==> src/rtl/pipeline_sequencer_pkg.sv <==
// Shared types and constants for the pipeline sequencer: run-control states
// and the stage numbering of the default six-stage configuration.
package pipeline_sequencer_pkg;

  typedef enum logic [1:0] {
    ST_IDLE   = 2'd0,
    ST_RUN    = 2'd1,
    ST_HALTED = 2'd2
  } seq_state_e;

  localparam int unsigned DEFAULT_NUM_STAGES = 6;

  localparam int unsigned STG_FETCH_REQ  = 0;
  localparam int unsigned STG_FETCH_WAIT = 1;
  localparam int unsigned STG_DECODE     = 2;
  localparam int unsigned STG_SETUP      = 3;
  localparam int unsigned STG_EXECUTE    = 4;
  localparam int unsigned STG_WRITEBACK  = 5;

endpackage

==> src/rtl/pipeline_sequencer_sat_counter.sv <==
// Saturating up-counter with synchronous active-high clear; holds at all-ones.
module sat_counter #(
  parameter int unsigned W = 32
) (
  input  logic         clk,
  input  logic         reset,
  input  logic         inc,
  output logic [W-1:0] q
);

  always_ff @(posedge clk) begin
    if (reset) begin
      q <= '0;
    end else if (inc && (q != '1)) begin
      q <= q + W'(1);
    end
  end

endmodule

==> src/rtl/pipeline_sequencer.sv <==
// Run-control FSM that steps a one-hot stage strobe through NUM_STAGES stages,
// with per-stage stall, global freeze, flush, halt-after-retire and counters.
module pipeline_sequencer
  import pipeline_sequencer_pkg::*;
#(
  parameter  int unsigned NUM_STAGES = DEFAULT_NUM_STAGES,
  parameter  int unsigned CNT_W      = 32,
  localparam int unsigned IDX_W      = $clog2(NUM_STAGES)
) (
  input  logic                  clk,
  input  logic                  reset,
  input  logic                  start,
  input  logic                  enable,
  input  logic [NUM_STAGES-1:0] stall_req,
  input  logic                  flush,
  input  logic                  halt_req,
  output logic [NUM_STAGES-1:0] stage_onehot,
  output logic [IDX_W-1:0]      stage_idx,
  output logic                  stage_enter,
  output logic                  retire,
  output logic                  running,
  output logic                  halted,
  output logic [CNT_W-1:0]      cycle_count,
  output logic [CNT_W-1:0]      retired_count
);

  localparam logic [IDX_W-1:0] IDX0 = IDX_W'(STG_FETCH_REQ);
  localparam logic [IDX_W-1:0] LAST = IDX_W'(NUM_STAGES - 1);

  seq_state_e       r_state;
  logic [IDX_W-1:0] r_idx;
  logic             r_enter;
  logic             r_halt_pending;

  logic w_running;
  logic w_advance;
  logic w_flush;
  logic w_retire;

  assign w_running = (r_state == ST_RUN);
  assign w_advance = enable & ~stall_req[r_idx] & ~flush;
  assign w_flush   = w_running & enable & flush;
  assign w_retire  = w_running & (r_idx == LAST) & w_advance;

  // r_idx is forced to stage 0 whenever the FSM leaves RUN, so it can drive
  // stage_idx directly without an extra gate.
  always_ff @(posedge clk) begin
    if (reset) begin
      r_state        <= ST_IDLE;
      r_idx          <= IDX0;
      r_enter        <= 1'b0;
      r_halt_pending <= 1'b0;
    end else begin
      r_enter <= 1'b0;
      case (r_state)
        ST_IDLE, ST_HALTED: begin
          if (start) begin
            r_state <= ST_RUN;
            r_idx   <= IDX0;
            r_enter <= 1'b1;
          end
        end
        ST_RUN: begin
          if (w_flush) begin
            r_idx   <= IDX0;
            r_enter <= 1'b1;
          end else if (w_advance) begin
            r_idx   <= (r_idx == LAST) ? IDX0 : r_idx + IDX_W'(1);
            r_enter <= 1'b1;
          end
          // A halt_req coinciding with a non-halting retire arms the next one.
          if (w_retire && r_halt_pending) begin
            r_state        <= ST_HALTED;
            r_idx          <= IDX0;
            r_enter        <= 1'b0;
            r_halt_pending <= 1'b0;
          end else if (halt_req) begin
            r_halt_pending <= 1'b1;
          end
        end
        default: begin
          r_state <= ST_IDLE;
          r_idx   <= IDX0;
        end
      endcase
    end
  end

  assign stage_onehot = w_running ? (NUM_STAGES'(1) << r_idx) : '0;
  assign stage_idx    = r_idx;
  assign stage_enter  = r_enter;
  assign retire       = w_retire;
  assign running      = w_running;
  assign halted       = (r_state == ST_HALTED);

  sat_counter #(.W(CNT_W)) u_cycle_cnt (
    .clk   (clk),
    .reset (reset),
    .inc   (w_running),
    .q     (cycle_count)
  );

  sat_counter #(.W(CNT_W)) u_retire_cnt (
    .clk   (clk),
    .reset (reset),
    .inc   (w_retire),
    .q     (retired_count)
  );

endmodule

==> config.mk <==
export PLATFORM = ihp-sg13g2
export DESIGN_NAME = pipeline_sequencer
export DESIGN_NICKNAME = d
export VERILOG_FILES = /design/src/rtl/pipeline_sequencer_pkg.sv /design/src/rtl/pipeline_sequencer_sat_counter.sv /design/src/rtl/pipeline_sequencer.sv
export SDC_FILE = /design/constraint.sdc
export NUM_CORES = 1
export LEC_CHECK = 0
export BUFFER_PORTS_ARGS = -buffer_cell sg13g2_buf_4
export CAP_MARGIN = 20
export CORE_UTILIZATION = 31
export DETAILED_ROUTE_END_ITERATION = 16
export GPL_TIMING_DRIVEN = 0
export MAX_ROUTING_LAYER = Metal4
export PLACE_DENSITY = 0.54
export SYNTH_ARGS = -nofsm -noshare
export SYNTH_HDL_FRONTEND = slang
export SYNTH_SLANG_ARGS = --single-unit
==> constraint.sdc <==
create_clock -name clk -period 1.5 [get_ports clk]
set_clock_uncertainty 0.2 [all_clocks]
set_input_delay 0.075 -clock clk [delete_from_list [all_inputs] [get_ports clk]]
set_output_delay 0.075 -clock clk [all_outputs]
set_load 0.03 [all_outputs]
* After elaboration in Yosys (flattened, before gate mapping) *
Index checks and enable logic that the tools add are counted.

cells by class
  $add $sub $neg = 3
  multiply operators = 0
  div/mod/pow operators = 0
  magnitude comparators = 1
  equal/unequal tests = 8
  shift operators = 1
  muxes and demuxes = 19
  bitwise gates (word level) = 8
  reductions and logical operators = 9

operators with widths
  kind                     number
  $add A32 B1 Y32 const B  2
  $ne A32 B32 Y1 const B   2
  $mux W3                  5
  $mux W1                  7
  $and A1 B1 Y1            6
  $mux W6                  1
  $pmux W3 S2              1
  $reduce_and A2 Y1        3
  $shl A1 B3 Y6 const A    1
  $lt A3 B4 Y1 const B     1
  $mux W2                  2
  $ne A2 B2 Y1 const B     2
  $ne A4 B4 Y1 const B     1
  $pmux W2 S2              1
  $add A3 B1 Y3 const B    1
  $bmux W1 S3              1
  $eq A3 B3 Y1 const B     1
  $logic_and A1 B1 Y1      3
  $eq A2 B1 Y1 const B     1
  $eq A2 B2 Y1 const B     1
  $logic_not A2 Y1         1
  $not A1 Y1               2
  $pmux W1 S2              1
  $reduce_bool A2 Y1       1
  $reduce_or A2 Y1         1

word-level totals
  register bits after elaboration = 71
  bits in latches = 0
  memory bits (writable) = 0
  memory bits (read-only) = 0
  input port bits = 12
  output and inout port bits = 77
  memories kept = 0

* Logic depth before layout (Yosys ltp) *
Gate-level depths: netlist of the first run.

  word-level depth = 9
  gate-level depth with buffers = 9

* By module *
A second synthesis of the first run with hierarchy kept.

unflattened totals
  cells, all modules = 449
  area, all modules = 7301.1 um2

by module, submodules not included
  module              times used  cells each  area an instance (um2)  seq. area each (um2)
  sat_counter         2           193         3169.8                  1567.6
  pipeline_sequencer  1           63          961.6                   342.9

* Worst setup path after synthesis of the first run *
No wires, ideal clock.

  path type = reg2reg
  from = reg r_idx[1], in the netlist stage_idx[1]
  to = reg u_retire_cnt.q[6]
  library setup time = 0.122 ns
  data arrival time = 1.522 ns
  required time = 1.178 ns
  slack = -0.344 ns
  stages on the path, launching flop included = 8
  clock period less this slack = 1.844 ns
  cell sequence = dfrbpq_1 -> buf_16 -> nand2b_2 -> nor4_2 -> nand4_1 -> buf_4 -> nor4_2 -> mux2_1

between the ends
  cells in the longest elaborated chain, start to end = 7
  elaborated cells on any way between the ends = 9
  classes of those cells = 1 x eq/ne; 2 x mux; 5 x bitwise; 1 x reduce/logical

RTL lines
  element                        RTL line                              source
  start, declared                pipeline_sequencer.sv:31              logic [IDX_W-1:0] r_idx;
  start signal, assigned         pipeline_sequencer.sv:68              r_idx <= (r_idx == LAST) ? IDX0 : r_idx + IDX_W'(1);
  $bmux W1 S3                    pipeline_sequencer.sv:41              assign w_advance = enable & ~stall_req[r_idx] & ~flush;
  $mux W1 (implied by the code)  pipeline_sequencer.sv:41
  $not A1 Y1                     pipeline_sequencer.sv:41
  $and A1 B1 Y1 (2 in a row)     pipeline_sequencer.sv:41
  $and A1 B1 Y1 *                pipeline_sequencer.sv:43              assign w_retire = w_running & (r_idx == LAST) & w_advance;
  named net retire               pipeline_sequencer.sv:20              output logic retire,
  $logic_and A1 B1 Y1 *          pipeline_sequencer_sat_counter.sv:14  end else if (inc && (q != '1)) begin
  end signal, assigned           pipeline_sequencer_sat_counter.sv:15  q <= q + W'(1);
  end, declared                  pipeline_sequencer_sat_counter.sv:8   output logic [W-1:0] q

The timed path passes the listed nets; every way through them passes the cells marked *. The select of a mux whose other input is x is not followed.
A chain may end at the register's enable or synchronous reset.

* Worst setup path in the final report of the first run *
  from = reg u_cycle_cnt.q[28]
  to = out cycle_count[28]

RTL lines
  element                 RTL line                              source
  start, declared         pipeline_sequencer_sat_counter.sv:8
  start signal, assigned  pipeline_sequencer_sat_counter.sv:15
  end, declared           pipeline_sequencer.sv:23              output logic [CNT_W-1:0] cycle_count,

No word-level cell between the ends.

==> results of run 1 <==
==> per-layer routing <==
layer   GRT usage [%]  wire length [um]  up-vias
Metal4          0.131               611        0
Metal2           17.7             10800     1911
Metal1              -                 -     2353
Metal3           11.1              8280       83
Metal5              -                 0        -
==> logic make-up (layout without fill, tap and decap cells) <==
| group | after synthesis | after routing |
|---|---|---|
| AOI/OAI and AO/OA | 67 | 67 |
| xor gates and xnor gates | 8 | 8 |
| buffers and inverters | 57 | 328 |
| DFF | 71 | 71 |
| muxes | 25 | 25 |
| other | 1 | 71 |
| and+or+nand+nor | 248 | 248 |
==> cells in the mapped netlist <==
master	instances
dfrbpq_1	71
nor2_1	49
a21oi_1	34
o21ai_1	31
nand2_1	27
nor2b_1	27
mux2_1	24
nand3_1	23
nand4_1	21
buf_1	20
inv_1	19
or3_1	18
nor3_2	15
and4_1	14
nor3_1	14
buf_2	9
and2_1	7
xor2_1	7
and3_1	6
nor4_1	6
buf_4	5
nor4_2	5
nand3b_1	4
or2_1	4
buf_8	3
nand2b_1	3
or4_1	3
nand2b_2	2
a221oi_1	1
a22oi_1	1
buf_16	1
mux4_1	1
tiehi	1
xnor2_1	1
==> area by class of cell <==
class,count,share of cell area (%)
Sequential cell,71,29.1
Multi-Input combinational cell,348,31.3
Tie cell,71,4.20
Buffer,31,3.58
Clock inverter,9,0.399
Inverter,19,0.842
Timing Repair Buffer,247,24.2
Clock buffer,22,6.40
==> worst min-delay path: stages <==
cell and delay (ns):
buf_4 0.06, mux2_1 0.09, a221oi_1 0.06, buf_2 0.09, nand3_1 0.06, o21ai_1 0.06
==> metrics by stage <==
step                utilization (%)  hold WS, ns  total power, W
floorplan                         -       0.0148         0.00269
global placement               39.5        0.106         0.00274
detailed placement             40.2        0.111         0.00276
CTS                            47.9       0.0344         0.00516
global route                   50.3       0.0543         0.00528
finish                         50.3       0.0414         0.00510
==> power by group <==
group / internal, W / switching [W]
clock: 0.00165 / 0.000690
sequential: 0.00258 / 0.00000353
combinational: 0.0000675 / 0.000109
==> worst max-delay path by stage <==
stage / start / endpoint / slack [ns]
6_report: u_cycle_cnt.q[28] / cycle_count[28] / -0.17
3_3_place_gp: stage_idx[1] / u_retire_cnt.q[9] / -0.21
2_1_floorplan: stage_idx[1] / u_retire_cnt.q[6] / -0.28
3_5_place_dp: u_cycle_cnt.q[28] / u_cycle_cnt.q[18] / -0.59
5_1_grt: u_cycle_cnt.q[28] / cycle_count[28] / -0.29
4_1_cts: u_cycle_cnt.q[24] / u_cycle_cnt.q[13] / -0.12
==> sequential cells by signal, summed over array words and instances, names as in the netlist <==
signal          count
stage_enter         1
u_retire_cnt.q     32
u_cycle_cnt.q      32
r_state             2
r_halt_pending      1
stage_idx           3
==> timing repair <==
item | CTS | global route
gates cloned | 0 | 0
endpoints found under the setup margin | 72 | 73
hold buffers | 7 | 0
hold endpoints to repair | 13 | 0
resized for setup | 74 | 38
setup buffers | 82 | 49
pin swaps | 44 | 54
==> results by group, run 1 <==
Layout
  • Final net count: 818
  • Commonest non-fill, non-tap cells in the layout: 134 x buf_1, 97 x buf_4, 71 x tiehi
  • Multi-input gate area: 3850 um^2
  • Diode count: 0
  • Area Overhead vs Synth: 58.5%
  • Register area: 3570 um^2
  • Most common library cell in the layout ignoring fill and taps: buf_1
  • Final Cell Area: 12300 um^2
  • Final Non-Filler Cells: 818
  • Share of cells above drive strength 1: just over 30%
  • Fill cells: 1440

Routing
  • WL/cell: 24.1 um
  • Antenna-violating nets left: 0
  • Vias per cell: roughly 5.3
  • Routed WL: ~20 mm
  • First-pass iteration count of the detailed router: 4
  • DRC viols: 0
  • Via count: 4347
  • Initial drt markers: 271

Synth
  • Post-synth top area share: between 40% and 50%
  • FF+latch count, synth: between 70 and 80
  • Post-synth top area cell: dfrbpq_1
  • XOR/XNOR share of the synthesized area: 1.50%
  • Largest family of logic cells by synthesized area: simple AND/OR/NAND/NOR gates
  • Post-synthesis compound-gate area fraction: 7.94%
  • Top post-synthesis cells by area: dfrbpq_1 45%, mux2_1 5.6%, nor2_1 4.6%
  • Post-synthesis sequential area ratio: between 40% and 50%
  • Unique masters post-synth: 34
  • Syn. warnings: 1
  • Syn Area/Cell: about 16 um^2
  • Post-synthesis cell area: roughly 7700 um^2
  • Post-synthesis mux area share: between 6 and 7%
  • Syn Inst Count: ~480
  • Post-synthesis simple-gate area fraction: 32.8%

Placed design
  • Cells after DPL: between 600 and 700
  • Setup Slack @ Placement: -0.590 ns
  • RD Place Congestion: 0.627
  • # port buffers: 87
  • HPWL after detailed placement: approximately 14 mm
  • Area after DPL: a little under 10000 um^2

Setup path
  • WS Path Type: reg2out
  • Endpoint type of the worst setup path: output port
  • Worst reg2reg startpoint: u_cycle_cnt.q[1]
  • Crit path buffers/inverters: 13
  • Crit-path cells: buf_1, buf_1, buf_1, buf_1, buf_1, buf_1, buf_1, buf_1, buf_1, buf_1, buf_1, buf_2, buf_8
  • Worst path arrival time: approximately 1.4 ns
  • Reg-to-reg endpoint: u_cycle_cnt.q[16]
  • Critical Path Slowest Stage Cell: dfrbpq_2
  • Reg2Reg Setup Slack: -0.17 ns
  • Critical path depth in cells: 13
  • Most used cell along the critical path: buf_1
  • CP Max Fanout: 2
  • Largest stage delay on the critical path: ~0.19 ns
  • R2R cell count: 11
  • Setup crit start kind: flop
  • Crit path max-delay family: buffers and inverters
  • Worst EP required: between 1 and 1.5 ns

STA
  • Min Tclk post-route: 1.67 ns
  • Worst slew pin tran: 0.278 ns
  • PnR worst setup slack: -0.173 ns
  • Final period util: 112%
  • Max-fanout violation count: 1
  • Setup TNS: -3.03 ns
  • Final setup viols: 48
  • Slew headroom: approximately nine tenths
  • RSZ-0062 raised after global routing: yes
  • Max-slew violations: 0
  • Final hold violation count: 0
  • Max frequency: approximately 600 MHz

Global route
  • Congestion Overflow GR: 0
  • GRT Total Usage: about a tenth
  • Via count of the first global-routing pass: 4284
  • Initial antenna violation count: 0
  • Largest net degree at the start of global routing: 17
  • First-pass GRT wire length: a little under 30 mm

Worst hold path
  • Worst hold path depth: 6
  • Hold wc startpoint: stall_req[4]
  • Endpoint with the worst hold slack: stage_idx[0]
  • HP Class: in2reg

Floorplan
  • Die area: 37300 um^2
  • Number of tapcells: 0
  • Chip Height: approximately 190 um
  • Ports: 89
  • Row count: 41
  • Die X: just under 200 um
  • Initial core utilization: 31.8%
  • Core area: around 24000 um^2

Flow run
  • Max Cap Viol: 0

CTS
  • CTS Root Cell: buf_8
  • CTS sink count: 71
  • Longest Clk Path Bufs: 2
  • Clock Latency Late Sink: around 0.30 ns
  • Htree depth: 4
  • CTS tree: done
  • Num CTS Buffers: 17
  • Clock-pin slew on the worst setup and hold paths: approximately 0.030 ns

Power and ir drop
  • Maximum vdd drop: approximately 0.015 V
  • Power Dens Cells: about 420 nW/um^2
  • Leak Pwr: roughly 850 nW

Status
  • Failing checks: fanout limit, setup timing
  • Status: finished with violations
No activity file was read; power rests on OpenSTA's default activity.
==> run 2: changes to the inputs <==
- CORE_UTILIZATION: 31 -> 51
- PLACE_DENSITY: 0.54 -> 0.78
==> results by group, run 2 (synthesis gave the netlist of run 1 again) <==
Floorplan
  • Row count: 32 (-22%)
  • Ports: 89 (unchanged)
  • Initial core utilization: 52.1% (+20 points)
  • Die area: 25000 um^2 (-33%)
  • Chip Height: 158 um (-18%)
  • Core area: 14900 um^2 (-39%)
  • Die X: 158 um (-18%)
  • Number of tapcells: 0 (unchanged)

CTS
  • CTS tree: done
  • Longest Clk Path Bufs: 2 (unchanged)
  • Clock-pin slew on the worst setup and hold paths: 0.03 ns (about the same)
  • Htree depth: 4 (unchanged)
  • CTS sink count: 71 (unchanged)
  • CTS Root Cell: buf_4
  • Num CTS Buffers: 17 (unchanged)
  • Clock Latency Late Sink: 0.34 ns (+0.04 ns)

Setup path
  • R2R cell count: 9 (-2)
  • Beginning of the critical path: u_retire_cnt.q[22]
  • Critical path depth in cells: 9 (-4)
  • Largest stage delay on the critical path: 0.25 ns (+0.06 ns)
  • Crit path max-delay family: simple AND/OR/NAND/NOR gates
  • Endpoint type of the worst setup path: flop
  • Reg2Reg Setup Slack: -0.24 ns (-0.06 ns)
  • Setup crit start kind: flop
  • Crit path buffers/inverters: 4 (-9)
  • Reg-to-reg endpoint: u_retire_cnt.q[3]
  • Crit-path cells: nand3_1, nor4_2, buf_1, and4_1, buf_8, buf_16, buf_16, o21ai_1, a21oi_1
  • Critical Path Slowest Stage Cell: nor4_2
  • Worst path arrival time: 1.72 ns (+0.32 ns)
  • Worst reg2reg startpoint: u_retire_cnt.q[22]
  • Worst EP required: 1.49 ns (+0.27 ns)
  • CP Max Fanout: 8 (+6)
  • Critical path endpoint: u_retire_cnt.q[3]
  • WS Path Type: reg2reg
  • Most used cell along the critical path: buf_16

Routing
  • Initial drt markers: 436 (+61%)
  • Metal4 wire length: 1.94 mm (+220%)
  • Via count: 4909 (+13%)
  • Metal2 Wirelength: 11.8 mm (+9.1%)
  • Antenna-violating nets left: 0 (unchanged)
  • Routed wl Metal3: 8.36 mm (+1.0%)
  • WL/cell: 27.1 um (+12%)
  • First-pass iteration count of the detailed router: 5 (+1)
  • Vias per cell: 6.02 (+13%)
  • DRC viols: 0 (unchanged)
  • Routed WL: 22.1 mm (+12%)

Power and ir drop
  • P_int: 0.00353 W (-18%)
  • Maximum vdd drop: 0.00631 V (-57%)
  • Leak Pwr: 285 nW (-66%)
  • Power Dens Cells: 349 nW/um^2 (-16%)
  • Clock power frac: 34.2% (-12 points)
  • Reg power frac: 61.0% (+10 points)
  • Switching Share: 16.6% (+0.90 points)
  • Psw: 0.000704 W (-12%)
  • Comb power frac: 4.9% (+1.4 points)

Global route
  • Congestion Overflow GR: 0 (unchanged)
  • Initial antenna violation count: 0 (unchanged)
  • Via count of the first global-routing pass: 4504 (+5.1%)
  • GRT Total Usage: 14.7% (+5.0 points)
  • Largest net degree at the start of global routing: 17 (unchanged)
  • First-pass GRT wire length: 30.4 mm (+3.1%)

STA
  • Max-fanout violation count: 1 (unchanged)
  • Worst slew pin tran: 0.275 ns (-0.00284 ns)
  • PnR worst setup slack: -0.236 ns (-0.0630 ns)
  • Max frequency: 576 MHz (-3.6%)
  • Max-slew violations: 0 (unchanged)
  • Final period util: 116% (+4.2 points)
  • RSZ-0062 raised after global routing: yes
  • Final setup viols: 60 (+25%)
  • Slew headroom: 89.0% (+0.11 points)
  • Setup TNS: -7.04 ns (-4.02 ns)
  • Min Tclk post-route: 1.74 ns (+0.0630 ns)
  • Worst hold slack: 0.0972 ns (+0.0559 ns)
  • Final hold violation count: 0 (unchanged)

Layout
  • Final Non-Filler Cells: 816 (-0.24%)
  • Diode count: 0 (unchanged)
  • Fill cells: 545 (-62%)
  • Commonest non-fill, non-tap cells in the layout: 121 x buf_1, 90 x buf_4, 71 x tiehi
  • Most common library cell in the layout ignoring fill and taps: buf_1
  • Area Overhead vs Synth: 56.9%
  • Final net count: 815 (-0.37%)
  • Share of cells above drive strength 1: 33.3% (+2.8 points)
  • Final core utilization: 81.8% (+31 points)

Worst hold path
  • HP Class: in2reg

Placed design
  • HPWL after detailed placement: 12.7 mm (-8.4%)
  • Cells after DPL: 658 (unchanged)
  • RD Place Congestion: 0.635 (+1.3%)
  • Setup Slack @ Placement: -0.589 ns (+0.000550 ns)
  • # port buffers: 87 (unchanged)

Status
  • Status: finished with violations
  • Failing checks: fanout limit, setup timing

Flow run
  • Max Cap Viol: 0 (unchanged)
[run 2: cell count changes in the layout (fill, tap and decap cells not counted), moves of 4 or more]
cell	previous run	this run
buf_8	16	47
a21oi_1	33	29
buf_1	134	121
buf_4	97	90
a21oi_2	1	5
buf_16	25	7
[run 2: layer usage]
layer / up-vias / track usage (%) / share of wire, %
Metal5: - / - / 0
Metal4: 0 / 0.0550 / 8.8
Metal3: 310 / 14.4 / 38
Metal2: 2265 / 29.8 / 53
Metal1: 2334 / - / -
[run 2: worst min-delay path by stage]
stage | start | slack (ns) | endpoint | cells past startpoint
2_1_floorplan | start | 0.01 | r_state[1] | 2
3_3_place_gp | start | 0.10 | r_state[1] | 3
3_5_place_dp | start | 0.10 | r_state[1] | 3
4_1_cts | stall_req[2] | 0.06 | stage_enter | 6
5_1_grt | stall_req[2] | 0.1 | stage_idx[0] | 6
6_report | stall_req[2] | 0.1 | stage_enter | 6
[run 2: cell type report]
cell class,count,area (um^2),area share (%)
Multi-Input combinational cell,348,3930,32.4
Buffer,28,354,2.91
Clock inverter,9,49.0,0.403
Clock buffer,23,435,3.58
Timing Repair Buffer,247,3190,26.3
Tie cell,71,515,4.24
Sequential cell,71,3570,29.4
Inverter,19,105,0.866
[run 2: stage by stage]
step	power, W	area, um^2
floorplan	0.00269	8370
global placement	0.00274	9630
detailed placement	0.00275	9800
CTS	0.00420	11500
global route	0.00436	12200
finish	0.00424	12200
[run 2: power by group through the flow]
| stage | clock network [W] | registers, W | logic, W |
|---|---|---|---|
| global placement | 0 | 0.00261 | 0.000130 |
| finish | 0.00145 | 0.00258 | 0.000207 |
| CTS | 0.00145 | 0.00258 | 0.000174 |
| floorplan | 0 | 0.00261 | 0.0000756 |
| detailed placement | 0 | 0.00261 | 0.000142 |
| global route | 0.00155 | 0.00258 | 0.000226 |
[run 2: timing repair]
action,in CTS,in global routing
setup endpoints to repair,71,73
resized for setup,78,74
setup buffers,91,39
pin swaps,44,52
endpoints found under the hold margin,14,0
hold buffers,10,0
gates cloned,0,0
[run 2: worst register-to-register path: cells and delay by family, from the launching register on]
family / cells / stage delay (ns)
buffers and inverters: 4 / 0.38
flip-flops: 1 / 0.24
AND/OR/NAND/NOR: 3 / 0.60
AO/OA/AOI/OAI: 2 / 0.18
==> run 3: changes to the inputs <==
- CORE_UTILIZATION: 51 -> 57
- PLACE_DENSITY: 0.78 -> 0.83
- clock period: 1.5 -> 1.64 ns (I/O delays scaled with it)
==> results by group, run 3 (synthesis gave the netlist of run 1 again) <==
Routing
  • Routed WL: 18.4 mm (-17%)
  • Via count: 4489 (-8.6%)
  • First-pass iteration count of the detailed router: 5 (unchanged)
  • WL/cell: 24.0 um (-12%)
  • Antenna-violating nets left: 0 (unchanged)
  • DRC viols: 0 (unchanged)
  • Initial drt markers: 333 (-24%)
  • Vias per cell: 5.85 (-2.8%)

Floorplan
  • Initial core utilization: 58.8% (+6.7 points)
  • Die area: 23000 um^2 (-8.2%)
  • Die X: 152 um (-4.2%)
  • Chip Height: 152 um (-4.2%)
  • Ports: 89 (unchanged)
  • Number of tapcells: 0 (unchanged)
  • Row count: 30 (-6.3%)
  • Core area: 13200 um^2 (-11%)

CTS
  • CTS sink count: 71 (unchanged)
  • CTS tree: done
  • CTS Root Cell: buf_4
  • Longest Clk Path Bufs: 2 (unchanged)
  • Num CTS Buffers: 17 (unchanged)
  • Htree depth: 4 (unchanged)
  • Clock Latency Late Sink: 0.34 ns (about the same)
  • Clock-pin slew on the worst setup and hold paths: 0.03 ns (about the same)

Layout
  • Multi-input gate area: 3820 um^2 (-3.0%)
  • Fill cells: 426 (-22%)
  • Share of cells above drive strength 1: 28.3% (-5.1 points)
  • Register area: 3550 um^2 (-0.66%)
  • Commonest non-fill, non-tap cells in the layout: 97 x buf_1, 96 x buf_4, 71 x tiehi
  • Diode count: 0 (unchanged)
  • Final net count: 767 (-5.9%)
  • Final Non-Filler Cells: 768 (-5.9%)
  • Most common library cell in the layout ignoring fill and taps: buf_1
  • Final core utilization: 85.7% (+3.9 points)
  • Area Overhead vs Synth: 45.6%

Global route
  • Via count of the first global-routing pass: 4163 (-7.6%)
  • First-pass GRT wire length: 27.5 mm (-9.4%)
  • GRT Total Usage: 14.3% (-0.42 points)
  • Initial antenna violation count: 0 (unchanged)
  • Largest net degree at the start of global routing: 17 (unchanged)
  • Congestion Overflow GR: 0 (unchanged)

STA
  • Final setup viols: 2 (-97%)
  • Worst slew pin tran: 0.290 ns (+0.0145 ns)
  • Max-slew violations: 0 (unchanged)
  • RSZ-0062 raised after global routing: yes
  • Worst hold slack: 0.113 ns (+0.0153 ns)
  • PnR worst setup slack: -0.00831 ns (+0.228 ns)
  • Min Tclk post-route: 1.65 ns (-0.0876 ns)
  • Final hold violation count: 0 (unchanged)
  • Final period util: 101% (-15 points)
  • Slew headroom: 88.4% (-0.58 points)
  • Setup TNS: -0.0108 ns (+7.03 ns)
  • Max-fanout violation count: 1 (unchanged)
  • Max frequency: 607 MHz (+5.3%)

Power and ir drop
  • Leak Pwr: 224 nW (-21%)
  • Power Dens Cells: 340 nW/um^2 (-2.5%)
  • Maximum vdd drop: 0.00487 V (-23%)

Placed design
  • RD Place Congestion: 0.682 (+7.4%)
  • Cells after DPL: 658 (unchanged)
  • # port buffers: 87 (unchanged)
  • HPWL after detailed placement: 12.7 mm (+0.71%)

Setup path
  • Endpoint type of the worst setup path: flop
  • Largest stage delay on the critical path: 0.19 ns (-0.06 ns)
  • Setup crit start kind: flop
  • Crit path buffers/inverters: 4 (unchanged)
  • Worst path arrival time: 1.66 ns (-0.06 ns)
  • Worst EP required: 1.66 ns (+0.17 ns)
  • Critical Path Slowest Stage Cell: dfrbpq_1
  • Crit path max-delay family: simple AND/OR/NAND/NOR gates
  • WS Path Type: reg2reg
  • Crit-path cells: nand3b_1, buf_4, nor4_2, buf_2, nand4_1, buf_4, buf_16, nor4_2, mux2_1
  • CP Max Fanout: 7 (-1)

Status
  • Status: finished with violations
  • Failing checks: fanout limit, setup timing

Worst hold path
  • HP Class: in2reg

Flow run
  • Max Cap Viol: 0 (unchanged)
-- run 3: cell type report --
class / instances / share of cell area [%]
clock inverter: 9 / 0.434
clock buffer: 23 / 3.86
buffer: 31 / 3.46
inverter: 19 / 0.917
tie: 71 / 4.57
sequential: 71 / 31.4
timing repair buffer: 196 / 21.5
multi-input combinational: 348 / 33.8
-- run 3: final timing paths --
| kind | slack, ns | depth (start not counted) | end | startpoint |
|---|---|---|---|---|
| max | -0.008 | 9 | u_retire_cnt.q[6] | r_state[1] |
| min reg2reg | 0.12 | 2 | u_cycle_cnt.q[8] | u_cycle_cnt.q[8] |
| max reg2reg | -0.008 | 9 | u_retire_cnt.q[6] | r_state[1] |
| min | 0.11 | 6 | stage_enter | stall_req[2] |
-- run 3: report_power, final --
part	switching [W]	internal, W
logic	0.0000995	0.0000613
clock network	0.000518	0.000793
registers	0.00000480	0.00236
total	0.000623	0.00321
-- run 3: timing repair --
item | CTS | global route
hold buffers | 8 | 0
endpoints found under the hold margin | 15 | 0
gates resized for setup | 46 | 49
setup buffers | 26 | 54
setup endpoints to repair | 58 | 67
pin swaps | 13 | 36
-- run 3: metal layers --
layer	routed length, um	track usage [%]
Metal5	0	-
Metal2	10100	28.3
Metal4	1230	0.315
Metal3	7120	14.2
-- run 3: worst min-delay path, cell delays in order --
cell and delay [ns]:
buf_4 0.06, mux4_1 0.16, a221oi_1 0.08, buf_1 0.11, nor2b_1 0.07, nor3_1 0.04
-- run 3: through the flow --
stage	setup slack, ns	power [W]	area (um^2)
2_1_floorplan	-0.141	0.00245	8280
3_3_place_gp	-0.0648	0.00250	9540
6_report	-0.00831	0.00383	11300
5_1_grt	-0.120	0.00394	11300
3_5_place_dp	-0.345	0.00251	9710
4_1_cts	-0.00826	0.00382	10600
